==> src/rtl/return_stack_pkg.sv <==
// Shared definitions for the return stack and the processor control unit.
// Holds the ctrl operation encodings and stack-pointer sizing helper.
package return_stack_pkg;

  // Operation select driven by the control unit; one operation per edge.
  typedef enum logic [1:0] {
    HOLD  = 2'b00,
    PUSH  = 2'b01,
    POP   = 2'b10,
    CLEAR = 2'b11
  } ctrl_e;

  localparam int DEFAULT_N     = 8;
  localparam int DEFAULT_DEPTH = 8;

  // The pointer needs one extra bit so that "full" (sp == DEPTH) is representable.
  function automatic int sp_width(input int depth);
    return $clog2(depth) + 1;
  endfunction

endpackage

==> src/rtl/return_stack_if.sv <==
// Control/data bundle between the control unit (master) and the return stack (slave).
interface return_stack_if
  import return_stack_pkg::*;
#(
  parameter int N     = DEFAULT_N,
  parameter int DEPTH = DEFAULT_DEPTH
);
  localparam int SPW = sp_width(DEPTH);

  ctrl_e            ctrl;
  logic [N-1:0]     in;
  logic [N-1:0]     top;
  logic [SPW-1:0]   count;
  logic             empty;
  logic             full;
  logic             err;

  modport master (
    output ctrl, in,
    input  top, count, empty, full, err
  );

  modport slave (
    input  ctrl, in,
    output top, count, empty, full, err
  );

endinterface

==> src/rtl/return_stack_mem.sv <==
// stack_mem: DEPTH x N storage with one falling-edge write port and one
// asynchronous read port. Contents are intentionally not reset.
module stack_mem #(
  parameter int N     = 8,
  parameter int DEPTH = 8,
  parameter int AW    = $clog2(DEPTH)
) (
  input  logic          clk,
  input  logic          we,
  input  logic [AW-1:0] waddr,
  input  logic [N-1:0]  wdata,
  input  logic [AW-1:0] raddr,
  output logic [N-1:0]  rdata
);

  logic [N-1:0] mem [DEPTH];

  always_ff @(negedge clk) begin
    if (we) begin
      mem[waddr] <= wdata;
    end
  end

  assign rdata = mem[raddr];

endmodule

==> src/rtl/return_stack.sv <==
// Hardware return-address stack updated on the falling edge of clk.
// Define RETURN_STACK_ERR_EN to build in the sticky overflow/underflow flag.
module return_stack
  import return_stack_pkg::*;
#(
  parameter int N     = DEFAULT_N,
  parameter int DEPTH = DEFAULT_DEPTH
) (
  input  logic           clk,
  input  logic           rst,
  return_stack_if.slave  bus
);

  localparam int AW  = $clog2(DEPTH);
  localparam int SPW = sp_width(DEPTH);

  logic [SPW-1:0] sp;
  logic [SPW-1:0] sp_next;
  logic           is_empty;
  logic           is_full;
  logic           mem_we;
  logic [AW-1:0]  waddr;
  logic [AW-1:0]  raddr;
  logic [N-1:0]   rdata;

  assign is_empty = (sp == '0);
  assign is_full  = (sp == SPW'(DEPTH));

  // Low pointer bits address storage; sp-1 wraps correctly to DEPTH-1 when full.
  assign waddr  = sp[AW-1:0];
  assign raddr  = sp[AW-1:0] - AW'(1);
  assign mem_we = !rst && (bus.ctrl == PUSH) && !is_full;

  always_comb begin
    sp_next = sp;
    case (bus.ctrl)
      HOLD:  sp_next = sp;
      PUSH:  if (!is_full)  sp_next = sp + SPW'(1);
      POP:   if (!is_empty) sp_next = sp - SPW'(1);
      CLEAR: sp_next = '0;
      default: sp_next = sp;
    endcase
  end

  always_ff @(negedge clk) begin
    if (rst) begin
      sp <= '0;
    end else begin
      sp <= sp_next;
    end
  end

  stack_mem #(
    .N     (N),
    .DEPTH (DEPTH),
    .AW    (AW)
  ) u_mem (
    .clk   (clk),
    .we    (mem_we),
    .waddr (waddr),
    .wdata (bus.in),
    .raddr (raddr),
    .rdata (rdata)
  );

`ifdef RETURN_STACK_ERR_EN
  logic err_q;
  logic err_set;

  assign err_set = ((bus.ctrl == PUSH) && is_full) || ((bus.ctrl == POP) && is_empty);

  always_ff @(negedge clk) begin
    if (rst) begin
      err_q <= 1'b0;
    end else if (bus.ctrl == CLEAR) begin
      err_q <= 1'b0;
    end else if (err_set) begin
      err_q <= 1'b1;
    end
  end

  assign bus.err = err_q;
`else
  assign bus.err = 1'b0;
`endif

  // An empty stack presents 0 so the PC load path never sees stale storage.
  assign bus.top   = is_empty ? '0 : rdata;
  assign bus.count = sp;
  assign bus.empty = is_empty;
  assign bus.full  = is_full;

endmodule

==> src/flat_wrapper.sv <==
// flat-port wrapper written by rule: the top's interface ports become plain ports
module return_stack_flat import return_stack_pkg::*;
#(
  parameter int N     = DEFAULT_N,
  parameter int DEPTH = DEFAULT_DEPTH
)
  (clk, rst, bus_ctrl, bus_in, bus_top, bus_count, bus_empty, bus_full, bus_err);
  return_stack_if #(.N(N), .DEPTH(DEPTH)) bus_i ();
  input  logic clk;
  input  logic rst;
  input wire logic [$bits(bus_i.ctrl)-1:0] bus_ctrl;
  input wire logic [$bits(bus_i.in)-1:0] bus_in;
  output wire logic [$bits(bus_i.top)-1:0] bus_top;
  output wire logic [$bits(bus_i.count)-1:0] bus_count;
  output wire logic [$bits(bus_i.empty)-1:0] bus_empty;
  output wire logic [$bits(bus_i.full)-1:0] bus_full;
  output wire logic [$bits(bus_i.err)-1:0] bus_err;
  assign bus_i.ctrl = bus_ctrl;
  assign bus_i.in = bus_in;
  assign bus_top = bus_i.top;
  assign bus_count = bus_i.count;
  assign bus_empty = bus_i.empty;
  assign bus_full = bus_i.full;
  assign bus_err = bus_i.err;
  return_stack #(.N(N), .DEPTH(DEPTH)) u_core (.clk(clk), .rst(rst), .bus(bus_i));
endmodule
==> config.mk <==
export PLATFORM = ihp-sg13g2
export DESIGN_NAME = return_stack_flat
export DESIGN_NICKNAME = d
export VERILOG_FILES = /design/src/rtl/return_stack_pkg.sv /design/src/rtl/return_stack_if.sv /design/src/rtl/return_stack_mem.sv /design/src/rtl/return_stack.sv /design/src/flat_wrapper.sv
export SDC_FILE = /design/constraint.sdc
export NUM_CORES = 1
export LEC_CHECK = 0
export ABC_AREA = 1
export ABC_CLOCK_PERIOD_IN_PS = 2300
export BUFFER_PORTS_ARGS = -buffer_cell sg13g2_buf_4
export CAP_MARGIN = 20
export CORE_MARGIN = 22
export CORE_UTILIZATION = 45
export DETAILED_ROUTE_END_ITERATION = 12
export PLACE_DENSITY = 0.62
export SLEW_MARGIN = 20
export SYNTH_ARGS = -nofsm -noshare
export SYNTH_HDL_FRONTEND = slang
export SYNTH_HIERARCHICAL = 1
export SYNTH_SLANG_ARGS = --single-unit
export TNS_END_PERCENT = 5
==> constraint.sdc <==
create_clock -name clk -period 2.3 [get_ports clk]
set_input_delay 0.345 -clock clk [delete_from_list [all_inputs] [get_ports clk]]
set_output_delay 0.345 -clock clk [all_outputs]
set_load 0.1 [all_outputs]
==> ihp-sg13g2_excerpts/config.mk <==
# Some lines of ihp-sg13g2/config.mk
# A value set with ?= is a default, which the design's own settings replace.
export DONT_USE_CELLS += \
sg13g2_lgcp_1 \
sg13g2_sighold \
sg13g2_slgcp_1 \
sg13g2_dfrbp_2
export IO_PLACER_V ?= Metal2
export IO_PLACER_H ?= Metal3
export CORE_MARGIN ?= 17.5
export PLACE_DENSITY ?= 0.65
export MIN_ROUTING_LAYER    ?= Metal2
export MAX_ROUTING_LAYER    ?= Metal5
==> ihp-sg13g2_excerpts/tech.lef <==
# Some lines of ihp-sg13g2/lef/sg13g2_tech.lef
LAYER Metal2
  TYPE ROUTING ;
  DIRECTION VERTICAL ;
  PITCH 0.48 ;
  WIDTH 0.20 ;
END Metal2
LAYER Metal3
  TYPE ROUTING ;
  DIRECTION HORIZONTAL ;
  PITCH 0.42 ;
  WIDTH 0.20 ;
END Metal3
LAYER Metal4
  TYPE ROUTING ;
  DIRECTION VERTICAL ;
  PITCH 0.48 ;
  WIDTH 0.20 ;
END Metal4
LAYER Metal5
  TYPE ROUTING ;
  DIRECTION HORIZONTAL ;
  PITCH 0.42 ;
  WIDTH 0.20 ;
END Metal5
# Some lines of ihp-sg13g2/lef/sg13g2_stdcell.lef
SITE CoreSite
  CLASS CORE ;
  SIZE 0.48 BY 3.78 ;
END CoreSite
==> ihp-sg13g2_excerpts/setRC.tcl <==
# Some lines of ihp-sg13g2/setRC.tcl
# Resistance in kohm and capacitance in pF, per um of wire. Final timing uses extracted values instead.
set_layer_rc -layer Metal2 -resistance 2.53519E-03 -capacitance 1.69121E-04
set_layer_rc -layer Metal3 -resistance 1.54329E-03 -capacitance 1.82832E-04
set_layer_rc -layer Metal4 -resistance 6.31424E-04 -capacitance 1.66454E-04
set_layer_rc -layer Metal5 -resistance 6.84051E-04 -capacitance 8.57431E-05
set_wire_rc -signal -resistance 2.07259E-03 -capacitance 1.73072E-04
set_wire_rc -clock -resistance 2.48603E-03 -capacitance 1.44812E-04
==> ihp-sg13g2_excerpts/cells.lib <==
/* An excerpt, not the whole library; the values are those that the flow read. Cells: for some kinds
   of gate, the type with the most total area after synthesis of the first run. The tables are
   samples, cut to their first index points. Other cells, attributes and tables are omitted. */
/* ihp-sg13g2/lib/sg13g2_stdcell_typ_1p20V_25C.lib */
library (sg13g2_stdcell_typ_1p20V_25C) {
  delay_model : table_lookup;
  capacitive_load_unit (1,pf);
  leakage_power_unit : "1pW";
  time_unit : "1ns";
  voltage_unit : "1V";
  input_threshold_pct_fall : 50;
  input_threshold_pct_rise : 50;
  nom_temperature : 25;
  nom_voltage : 1.2;
  output_threshold_pct_fall : 50;
  output_threshold_pct_rise : 50;
  slew_lower_threshold_pct_fall : 20;
  slew_lower_threshold_pct_rise : 20;
  slew_upper_threshold_pct_fall : 80;
  slew_upper_threshold_pct_rise : 80;
  operating_conditions (sg13g2_stdcell_typ_1p20V_25C) {
    process : 1;
    temperature : 25;
    voltage : 1.2;
  }
  power_lut_template (passive_POWER_7x1ds1) {
    variable_1 : input_transition_time;
  }
  cell (sg13g2_dfrbpq_1) {
    area : 48.9888;
    cell_leakage_power : 510.516;
    pin (Q) {
      direction : "output";
      function : "IQ";
    }
    pin (CLK) {
      direction : "input";
      capacitance : 0.00276968;
      rise_capacitance : 0.00296935;
      fall_capacitance : 0.00253673;
      internal_power () {
        rise_power (passive_POWER_7x1ds1) {
          index_1 ("0.0186, 0.0966, 0.174");
          values ( \
            "0.0110468, 0.0106605, 0.0106869" \
          );
        }
      }
    }
    pin (D) {
      direction : "input";
      capacitance : 0.00141962;
      rise_capacitance : 0.00140953;
      fall_capacitance : 0.00142972;
    }
    pin (RESET_B) {
      direction : "input";
      capacitance : 0.00508666;
      rise_capacitance : 0.00509659;
      fall_capacitance : 0.00507838;
    }
    ff (IQ,IQN) {
      clear : "RESET_B'";
      clocked_on : "CLK";
      next_state : "D";
    }
  }
  cell (sg13g2_inv_1) {
    area : 5.4432;
    cell_leakage_power : 63.0032;
    pin (Y) {
      direction : "output";
      function : "!(A)";
    }
    pin (A) {
      direction : "input";
      capacitance : 0.00286745;
      rise_capacitance : 0.0029192;
      fall_capacitance : 0.00281571;
    }
  }
  cell (sg13g2_nand2_1) {
    area : 7.2576;
    cell_leakage_power : 81.2456;
    pin (Y) {
      direction : "output";
      function : "!(A*B)";
    }
    pin (A) {
      direction : "input";
      capacitance : 0.00288593;
      rise_capacitance : 0.00292764;
      fall_capacitance : 0.00284422;
    }
    pin (B) {
      direction : "input";
      capacitance : 0.00297812;
      rise_capacitance : 0.00309603;
      fall_capacitance : 0.0028602;
    }
  }
  cell (sg13g2_nor2b_1) {
    area : 9.072;
    cell_leakage_power : 130.258;
    pin (Y) {
      direction : "output";
      function : "!(A+!B_N)";
    }
    pin (A) {
      direction : "input";
      capacitance : 0.00292348;
      rise_capacitance : 0.00299738;
      fall_capacitance : 0.00284958;
    }
    pin (B_N) {
      direction : "input";
      capacitance : 0.00226593;
      rise_capacitance : 0.00229613;
      fall_capacitance : 0.00223574;
    }
  }
  cell (sg13g2_o21ai_1) {
    area : 9.072;
    cell_leakage_power : 126.64;
    pin (Y) {
      direction : "output";
      function : "!((A1+A2)*B1)";
    }
    pin (A1) {
      direction : "input";
      capacitance : 0.00337155;
      rise_capacitance : 0.00346418;
      fall_capacitance : 0.00327892;
    }
    pin (A2) {
      direction : "input";
      capacitance : 0.0033406;
      rise_capacitance : 0.00352754;
      fall_capacitance : 0.00315366;
    }
    pin (B1) {
      direction : "input";
      capacitance : 0.00320963;
      rise_capacitance : 0.00329962;
      fall_capacitance : 0.00311964;
    }
  }
}
# The excerpt's cells in the synthesized netlist of the first run
[synth_cells_by_type]
columns = ["cell_type", "n", "area_um2"]
rows = [
  ["dfrbpq_1", 68, 3331.2],
  ["nand2_1", 162, 1175.7],
  ["o21ai_1", 56, 508.0],
  ["inv_1", 67, 364.7],
  ["nor2b_1", 19, 172.4],
  ["other types (20)", 117, 1184.8],
  ["total", 489, 6736.9],
]

==> results of run 1 <==
critical path: cells and delay by family, from the launching register on:
family,cells,cell delay [ps]
xor gates and xnor gates,1,110
DFF,1,190
buffers and inverters,5,420
and+or+nand+nor,7,480
logic make-up after synthesis:
family / synth area share (%)
AND/OR/NAND/NOR: 29.5
buffers and inverters: 9.78
AO/OA/AOI/OAI: 10.3
flip-flops: 49.4
XOR/XNOR: 0.646
other: 0.323
metal layers:
layer,up-vias,wire (µm)
Metal1,1953,-
Metal2,1514,7380
Metal3,43,6530
Metal4,0,282
Metal5,-,0
worst max-delay path by stage:
| stage | startpoint | end | cells after the start |
|---|---|---|---|
| after detailed placement | u_core/bus.count[0] | bus_top[7] | 12 |
| after CTS | u_core/bus.count[1] | bus_top[7] | 13 |
| final | u_core/bus.count[1] | bus_top[4] | 13 |
| after global placement | u_core/bus.count[1] | bus_top[0] | 12 |
| after global routing | u_core/bus.count[1] | bus_top[3] | 13 |
| after floorplan | u_core/bus.count[1] | bus_top[3] | 11 |
repair_timing:
action,in CTS,in global routing
setup endpoints to repair,21,20
pin swaps,10,9
gates resized for setup,34,11
gates cloned,0,0
setup buffers,6,0
power groups by stage:
stage               Sequential, mW  Clock, mW  Combinational, mW
global route                  2.22       1.27               1.84
global placement              2.20      0.129               1.46
finish                        2.20       1.15               1.69
floorplan                     2.22      0.129               1.04
detailed placement            2.21      0.129               1.48
CTS                           2.20       1.16               1.67
stage by stage:
step | area (µm²) | TNS (ps) | total power, mW
after global placement | 8130 | -15970 | 3.79
after floorplan | 7310 | -12820 | 3.38
after detailed placement | 8130 | -19280 | 3.82
final | 9280 | -6620 | 5.04
after global routing | 9280 | -8140 | 5.33
after CTS | 9240 | -6730 | 5.03
flip-flops by register name (all words and copies together), names as in the netlist:
register / flops
u_core/u_mem/mem: 64
u_core/bus.count: 4
layout make-up:
class	instances	area [µm²]
timing repair buffer	99	1430
clock buffer	17	392
multi-input combinational	328	2810
inverter	66	379
tie	69	501
sequential	68	3340
fill	829	5460
clock inverter	80	435
layout by cell type (no fill, tap or decap), types with 9 or more instances in the layout:
master      n
nand2_1   149
inv_1     141
tiehi      68
dfrbpq_1   65
o21ai_1    56
buf_8      39
buf_1      32
buf_4      28
nand3_1    23
nor2_1     20
nand2_2    18
a21oi_1    17
buf_2      14
nor2b_1    11
nor2b_2     9
nand2b_1    9
==> results.toml, run 1 <==
[power]
intPower_mw = 3.45
p_clk_share_pct = 22.8
p_seq_share_pct = 43.7
vdd_drop_max_mv = 22.0
pwr-share-comb_pct = 33.5
switching_share_pct = 31.6
p_leak_nw = 394
p_sw_mw = 1.59
p_per_area_nw_per_um2 = 543

[job]
cap_violations = 0

[logic_synthesis]
netlist_top_cells_count = "nand2_1 (162), dfrbpq_1 (68), inv_1 (67)"
synth_area_leaders = "dfrbpq_1 (49%), nand2_1 (17%), o21ai_1 (7.5%), inv_1 (5.4%), nand3_1 (3.1%)"
syn_avg_cell_area_um2 = 13.8
syn_inst = 489
synthFlopType = "dfrbpq_1"
synth-seq-cells = 68
yosys_warnings = 5
yosysMostFrequentCell = "nand2_1"
synth_top_area_share_pct = 49.4
synth_cell_type_count = 25
yosysSeqAreaShare_pct = 49.4
synth_area_leader_cell = "dfrbpq_1"
syn_area_um2 = 6740

[placement]
dpl.hpwl_um = 10500
preCtsSetupSlack_ps = -435
gp_congestion = 0.509
dp_cells = 627
port-buffer-count = 25

[run_status]
violations = "fanout limit, setup timing"
run_status = "finished, violations left"

[global_route]
grt_pass1_vias = 3603
antenna_found_initial = 0
use_metal3_pct = 11.9
grt_pass1_wl_um = 22600
track_usage_pct = 7.19
grt_max_degree = 17
overflow = 0
grt_use_metal2_pct = 17.4
grtUsagemetal4_pct = 0.114
grt-busiest-layer = "Metal2"

[floorplan]
fp.coreArea_um2 = 14700
die_area_um2 = 27700
io-pin-count = 27
chipWidth_um = 166
fp.dieH_um = 166
rows = 32
tapCellCount = 0
initial_core_util_pct = 45.7

[detailed_routing]
drc = 0
vias = 3510
avgViaCountPerCell = 4.83
wl_um = 14200
drt-pass1-iter-count = 4
drt_iter0_markers = 177
postRouteAntennaNets = 0
wl_per_cell_um = 19.5

[setup_path]
cp_data_required_time_ps = 1960
cp_common_cell = "nand2_1"
r2r_setup_slack_ps = 660
end_kind = "output port"
path_class = "reg2out"
path_cells = "nor2_2, xnor2_1, buf_2, buf_8, inv_8, buf_16, nand2_1, nand3_1, nand2_1, nand2_1, nand2_2, nor2b_2, buf_8"
worstReg2RegEnd = "u_core/u_mem/mem[4][4]"
critPathMaxStageDelay_ps = 190
crit-reg2reg-launch = "u_core/bus.count[1]"
critPathArrivalTime_ps = 2680
slowest_stage = "dfrbpq_2"
r2r_cells = 13
worst-path-max-fanout = 8
cp-start-kind = "register"

[clock_tree]
cts_hold_buf = 0
clkSlewWorstSetupHoldPaths_ps = 30
clk_path_buf_depth = 2
clk_latency_ps = 330
clock-sinks = 68
tritoncts = "done"
root_buffer = "buf_4"
cts_made_buffers = 17
htreeDepth = 4

[layout]
area_growth_pct = 37.8
fin_nets = 729
final_util_pct = 62.9
antenna_cells = 0
drive_gt1_share_pct = 18.0
final-instance-count-excl-fill = 727

[timing]
setup_viol = 11
holdWs_ps = 287
rsz0062_at_grt = "true"
maxSlewViolCount = 0
worst_pin_slew_ps = 210
setup_ws_ps = -721
maxSlewHeadroom_pct = 91.6
skew_ps = 12.6
finalHoldViolCount = 0
fanout_violations = 1

[hold_path]
hold_class = "reg2reg"
holdPathEnd = "u_core/u_mem/mem[4][1]"
min_path_cells = 2
worstHoldStart = "u_core/u_mem/mem[4][1]"
Power figures use the tool's default switching activity.
==> inputs of run 2 (changes only) <==
--- a/config.mk
+++ b/config.mk
@@ -6,13 +6,13 @@
 export NUM_CORES = 1
 export LEC_CHECK = 0
 export ABC_AREA = 1
-export ABC_CLOCK_PERIOD_IN_PS = 2300
+export ABC_CLOCK_PERIOD_IN_PS = 2470
 export BUFFER_PORTS_ARGS = -buffer_cell sg13g2_buf_4
 export CAP_MARGIN = 20
 export CORE_MARGIN = 22
 export CORE_UTILIZATION = 45
 export DETAILED_ROUTE_END_ITERATION = 12
-export PLACE_DENSITY = 0.62
+export PLACE_DENSITY = 0.64
 export SLEW_MARGIN = 20
 export SYNTH_ARGS = -nofsm -noshare
 export SYNTH_HDL_FRONTEND = slang
==> constraint.sdc (replaced) <==
create_clock -name clk -period 2.47 [get_ports clk]
set_input_delay 0.3705 -clock clk [delete_from_list [all_inputs] [get_ports clk]]
set_output_delay 0.3705 -clock clk [all_outputs]
set_load 0.1 [all_outputs]
==> results.toml, run 2 (synthesis gave the netlist of run 1 again) <==
[clock_tree]
clk_path_buf_depth = 2
htreeDepth = 4
clkSlewWorstSetupHoldPaths_ps = 30
cts_hold_buf = 0
clock-sinks = 68
cts_made_buffers = 17
tritoncts = "done"
clk_latency_ps = 330
root_buffer = "buf_4"

[setup_path]
critPathMaxStageDelay_ps = 190
cp_common_cell = "buf_8"
worst-path-max-fanout = 8
cp-start-kind = "register"
end_kind = "output port"
path_cells = "nor2_2, xnor2_1, buf_8, buf_16, buf_16, buf_8, nand2_1, nand3_1, nand2_1, nand2_2, nand2_2, nor2b_2, buf_8"
critPathArrivalTime_ps = 2820
slowest_stage = "dfrbpq_2"
path_class = "reg2out"
cp_data_required_time_ps = 2100

[detailed_routing]
drc = 0
metal4_length_um = 723
postRouteAntennaNets = 0
metal2Wirelength_um = 7450
drt-pass1-iter-count = 4
wl_um = 14000
vias = 3560
dr_wl_metal3_um = 5860
wl_per_cell_um = 19.2
drt_iter0_markers = 137
top_layer_used = "Metal4"
avgViaCountPerCell = 4.88

[timing]
holdWs_ps = 289
rsz0062_at_grt = "true"
maxSlewViolCount = 0
worst_pin_slew_ps = 204
finalHoldViolCount = 0
setup_ws_ps = -717
fin_tns_setup_ps = -6020
fanout_violations = 1
maxSlewHeadroom_pct = 91.8
setup_viol = 10
skew_ps = 10.1

[layout]
largest_reg_flops = 64
regMostFlops = "u_core/u_mem/mem"
fillers = 812
area_growth_pct = 39.9
layout_commonest_cell = "nand2_1"
drive_gt1_share_pct = 17.6
fin_nets = 731
final_cell_mix = "nand2_1 (156), inv_1 (142), tiehi (68)"
antenna_cells = 0

[floorplan]
chipWidth_um = 166
initial_core_util_pct = 45.7
tapCellCount = 0
io-pin-count = 27
fp.dieH_um = 166
rows = 32
die_area_um2 = 27700
fp.coreArea_um2 = 14700

[placement]
gp_congestion = 0.497
dpl.hpwl_um = 10600
port-buffer-count = 25
preCtsSetupSlack_ps = -540

[power]
vdd_drop_max_mv = 13.8
p_leak_nw = 391
p_per_area_nw_per_um2 = 506
finalPower_mw = 4.77

[global_route]
grt_pass1_vias = 3618
grt_pass1_wl_um = 22500
overflow = 0
grt_max_degree = 17
track_usage_pct = 7.13
antenna_found_initial = 0

[run_status]
run_status = "finished, violations left"
violations = "fanout limit, setup timing"

[hold_path]
hold_class = "reg2reg"

[job]
cap_violations = 0
[run 2: cell types whose count changed in the layout (fill, tap and decap cells not counted), moves of 2 or more]
cell and change:
buf_1 -3, buf_8 +6, nand2_1 +7, buf_16 +2, buf_2 -3, nand2_2 -7
[run 2: what timing repair did]
action | 4_1_cts | 5_1_grt
setup buffers | 8 | 2
resized for setup | 32 | 15
setup endpoints to repair | 13 | 13
pin swaps | 13 | 11
cloned | 0 | 0
[run 2: power breakdown]
group	total [mW]	switching [mW]	internal, mW
Sequential	2.05	0.104	1.94
Clock	1.07	0.481	0.589
Combinational	1.65	0.885	0.765
[run 2: area by class of cell]
class / instances / area (µm²) / area share (%)
clock inverters: 80 / 435 / 4.62
repair buffers: 101 / 1610 / 17.1
tie cells: 69 / 501 / 5.31
multi-input cells: 328 / 2780 / 29.5
flip-flops and latches: 68 / 3340 / 35.4
inverters: 66 / 370 / 3.93
clock buffers: 17 / 392 / 4.16
[run 2: path summary, 6_finish.rpt]
path         cells past startpoint                     end                    from  slack [ps]
min                              2  u_core/u_mem/mem[0][6]  u_core/u_mem/mem[0][6]         290
max                             13              bus_top[0]     u_core/bus.count[1]        -720
min reg2reg                      2  u_core/u_mem/mem[0][6]  u_core/u_mem/mem[0][6]         290
max reg2reg                     11  u_core/u_mem/mem[2][0]     u_core/bus.count[1]         980
[run 2: worst max-delay path, delay by kind of cell (launching register included)]
| family | cells | cell delay [ps] |
|---|---|---|
| buffers and inverters | 5 | 460 |
| flip-flops | 1 | 190 |
| XOR/XNOR | 1 | 130 |
| AND/OR/NAND/NOR | 7 | 480 |
[run 2: through the flow]
stage | std cells | util, % | area [µm²]
2_1_floorplan | 555 | - | 7310
3_3_place_gp | 624 | 55.5 | 8180
3_5_place_dp | 625 | 55.5 | 8190
4_1_cts | 727 | 63.1 | 9300
5_1_grt | 729 | 63.9 | 9430
6_report | 729 | 63.9 | 9430
[run 2: routing by layer]
layer	track usage, %	vias up
Metal5	0	-
Metal4	0.406	0
Metal3	11.2	85
Metal2	17.7	1520
Metal1	-	1955
==> inputs of run 3 (changes only) <==
--- a/config.mk
+++ b/config.mk
@@ -12,10 +12,9 @@
 export CORE_MARGIN = 22
 export CORE_UTILIZATION = 45
 export DETAILED_ROUTE_END_ITERATION = 12
-export PLACE_DENSITY = 0.64
+export PLACE_DENSITY = 0.65
 export SLEW_MARGIN = 20
 export SYNTH_ARGS = -nofsm -noshare
 export SYNTH_HDL_FRONTEND = slang
-export SYNTH_HIERARCHICAL = 1
 export SYNTH_SLANG_ARGS = --single-unit
 export TNS_END_PERCENT = 5
==> results.toml, run 3 <==
[floorplan]
tapCellCount = 0
fp.dieH_um = 162
io-pin-count = 27
fp.coreArea_um2 = 13300
die_area_um2 = 26100
initial_core_util_pct = 46.9
rows = 30
chipWidth_um = 162

[logic_synthesis]
syn_avg_cell_area_um2 = 15.9
synth_cell_type_count = 26
yosysMostFrequentCell = "nand2_1"
synthFlopType = "dfrbpq_1"
syn_inst = 392
synth_top_area_share_pct = 53.5
netlist_top_cells_count = "nand2_1 (101), o21ai_1 (82), dfrbpq_1 (68)"
yosysSeqAreaShare_pct = 53.5
synth_area_leaders = "dfrbpq_1 (54%), o21ai_1 (12%), nand2_1 (12%), buf_8 (3.0%), a22oi_1 (3.0%)"
yosys_warnings = 1
syn_area_um2 = 6230
synth-seq-cells = 68
synth_area_leader_cell = "dfrbpq_1"

[global_route]
grt-busiest-layer = "Metal2"
grtUsagemetal4_pct = 0
grt_max_degree = 17
grt_pass1_wl_um = 20700
grt_pass1_vias = 3231
use_metal3_pct = 11.7
grt_use_metal2_pct = 17.2
antenna_found_initial = 0
track_usage_pct = 7.08
overflow = 0

[layout]
seq_area_um2 = 3340
area_growth_pct = 35.4
multiInputGateArea_um2 = 2350
fillers = 736
drive_gt1_share_pct = 16.6
layout_commonest_cell = "inv_1"
regMostFlops = "u_core.u_mem.mem"
final_cell_mix = "inv_1 (101), nand2_1 (100), o21ai_1 (82)"
largest_reg_flops = 64
antenna_cells = 0
fin_nets = 621

[hold_path]
min_path_cells = 2
hold_class = "reg2reg"
holdPathEnd = "u_core.u_mem.mem[7][3]"
worstHoldStart = "u_core.u_mem.mem[7][3]"

[run_status]
run_status = "finished, violations left"
violations = "fanout limit, setup timing"

[timing]
setup_viol = 11
finalHoldViolCount = 0
rsz0062_at_grt = "true"
maxSlewViolCount = 0
worst_pin_slew_ps = 239
fin_tns_setup_ps = -3830
fanout_violations = 1
maxSlewHeadroom_pct = 90.5
setup_ws_ps = -418
skew_ps = 10.6

[detailed_routing]
drc = 0
postRouteAntennaNets = 0
wl_um = 12900
vias = 3171
avgViaCountPerCell = 5.12
wl_per_cell_um = 20.8
drt_iter0_markers = 134
drt-pass1-iter-count = 4

[setup_path]
cp-startpoint = "u_core.bus.count[1]"
r2r_cells = 9
cp-start-kind = "register"
end_kind = "output port"
crit-reg2reg-launch = "u_core.bus.count[1]"
cp_data_required_time_ps = 2100
worst-path-max-fanout = 6
path_class = "reg2out"
r2r_setup_slack_ps = 1200
worstReg2RegEnd = "u_core.u_mem.mem[6][7]"
critPathArrivalTime_ps = 2520

[job]
cap_violations = 0

[power]
vdd_drop_max_mv = 8.36
finalPower_mw = 4.17
p_leak_nw = 345
p_per_area_nw_per_um2 = 495

[clock_tree]
root_buffer = "buf_4"
tritoncts = "done"
cts_made_buffers = 17
clkSlewWorstSetupHoldPaths_ps = 20
htreeDepth = 4
cts_hold_buf = 0
clk_latency_ps = 330
clock-sinks = 68
clk_path_buf_depth = 2

[placement]
dpl.hpwl_um = 9410
gp_congestion = 0.516
port-buffer-count = 25
run 3: cell count changes after synthesis, sizes merged, moves of 2 or more:
cell and change:
a21o +2, inv -41, nand2 -62, o21ai +26, nor2 -10, a21oi -8, nor2b -5, nand2b -10
buf +5, nand4 +3, nand3 -10, a22oi +17, xnor2 -2
run 3: how the worst max path moves through the flow:
stage	endpoint
floorplan	bus_top[7]
finish	bus_top[6]
detailed placement	bus_top[6]
CTS	bus_top[2]
global placement	bus_top[6]
global route	bus_top[6]
run 3: layout make-up:
cell class	count	area share, %
inverters	26	1.79
flip-flops and latches	68	39.6
tie cells	69	5.94
repair buffers	91	15.0
multi-input cells	268	27.8
clock buffers	17	4.65
clock inverters	80	5.17
run 3: where the power goes:
part | internal, mW | total, mW | switching (mW)
Clock | 0.589 | 1.08 | 0.488
Combinational | 0.440 | 1.06 | 0.617
Sequential | 1.93 | 2.04 | 0.108
Total | 2.96 | 4.17 | 1.21
run 3: logic make-up after synthesis:
logic type,after synthesis,synth area share [%]
AO/OA/AOI/OAI,113,17.2
other,2,0.233
XOR/XNOR,1,0.233
flip-flops,68,53.5
AND/OR/NAND/NOR,154,19.7
buffers and inverters,54,9.18
run 3: repair_timing:
action                                  CTS  global route
endpoints found under the setup margin   12            13
resized for setup                        23             6
pin swaps                                 2             3
setup buffers                             1             0
run 3: routing by layer:
layer	routed length, µm	vias to the layer above	share of wire (%)
Metal1	-	1728	-
Metal5	7	-	0.054
Metal2	6660	1379	52
Metal3	5940	62	46
Metal4	252	2	2.0
run 3: stage by stage:
step           hold slack (ps)  instances  cell area (µm²)  setup slack, ps  utilization, %
2_1_floorplan              265        459             6750             -450               -
3_3_place_gp               277        522             7400             -125            55.7
5_1_grt                    300        619             8430             -507            63.5
3_5_place_dp               281        522             7400             -163            55.7
6_report                   287        619             8430             -418            63.5
4_1_cts                    289        619             8400             -429            63.2
run 3: worst max-delay path, stage by stage, from the launching register on:
cell and delay, ps:
dfrbpq_2 200, nor2_2 90, buf_4 130, inv_2 80
o21ai_1 60, nand4_1 170, nor2b_2 130, buf_8 110
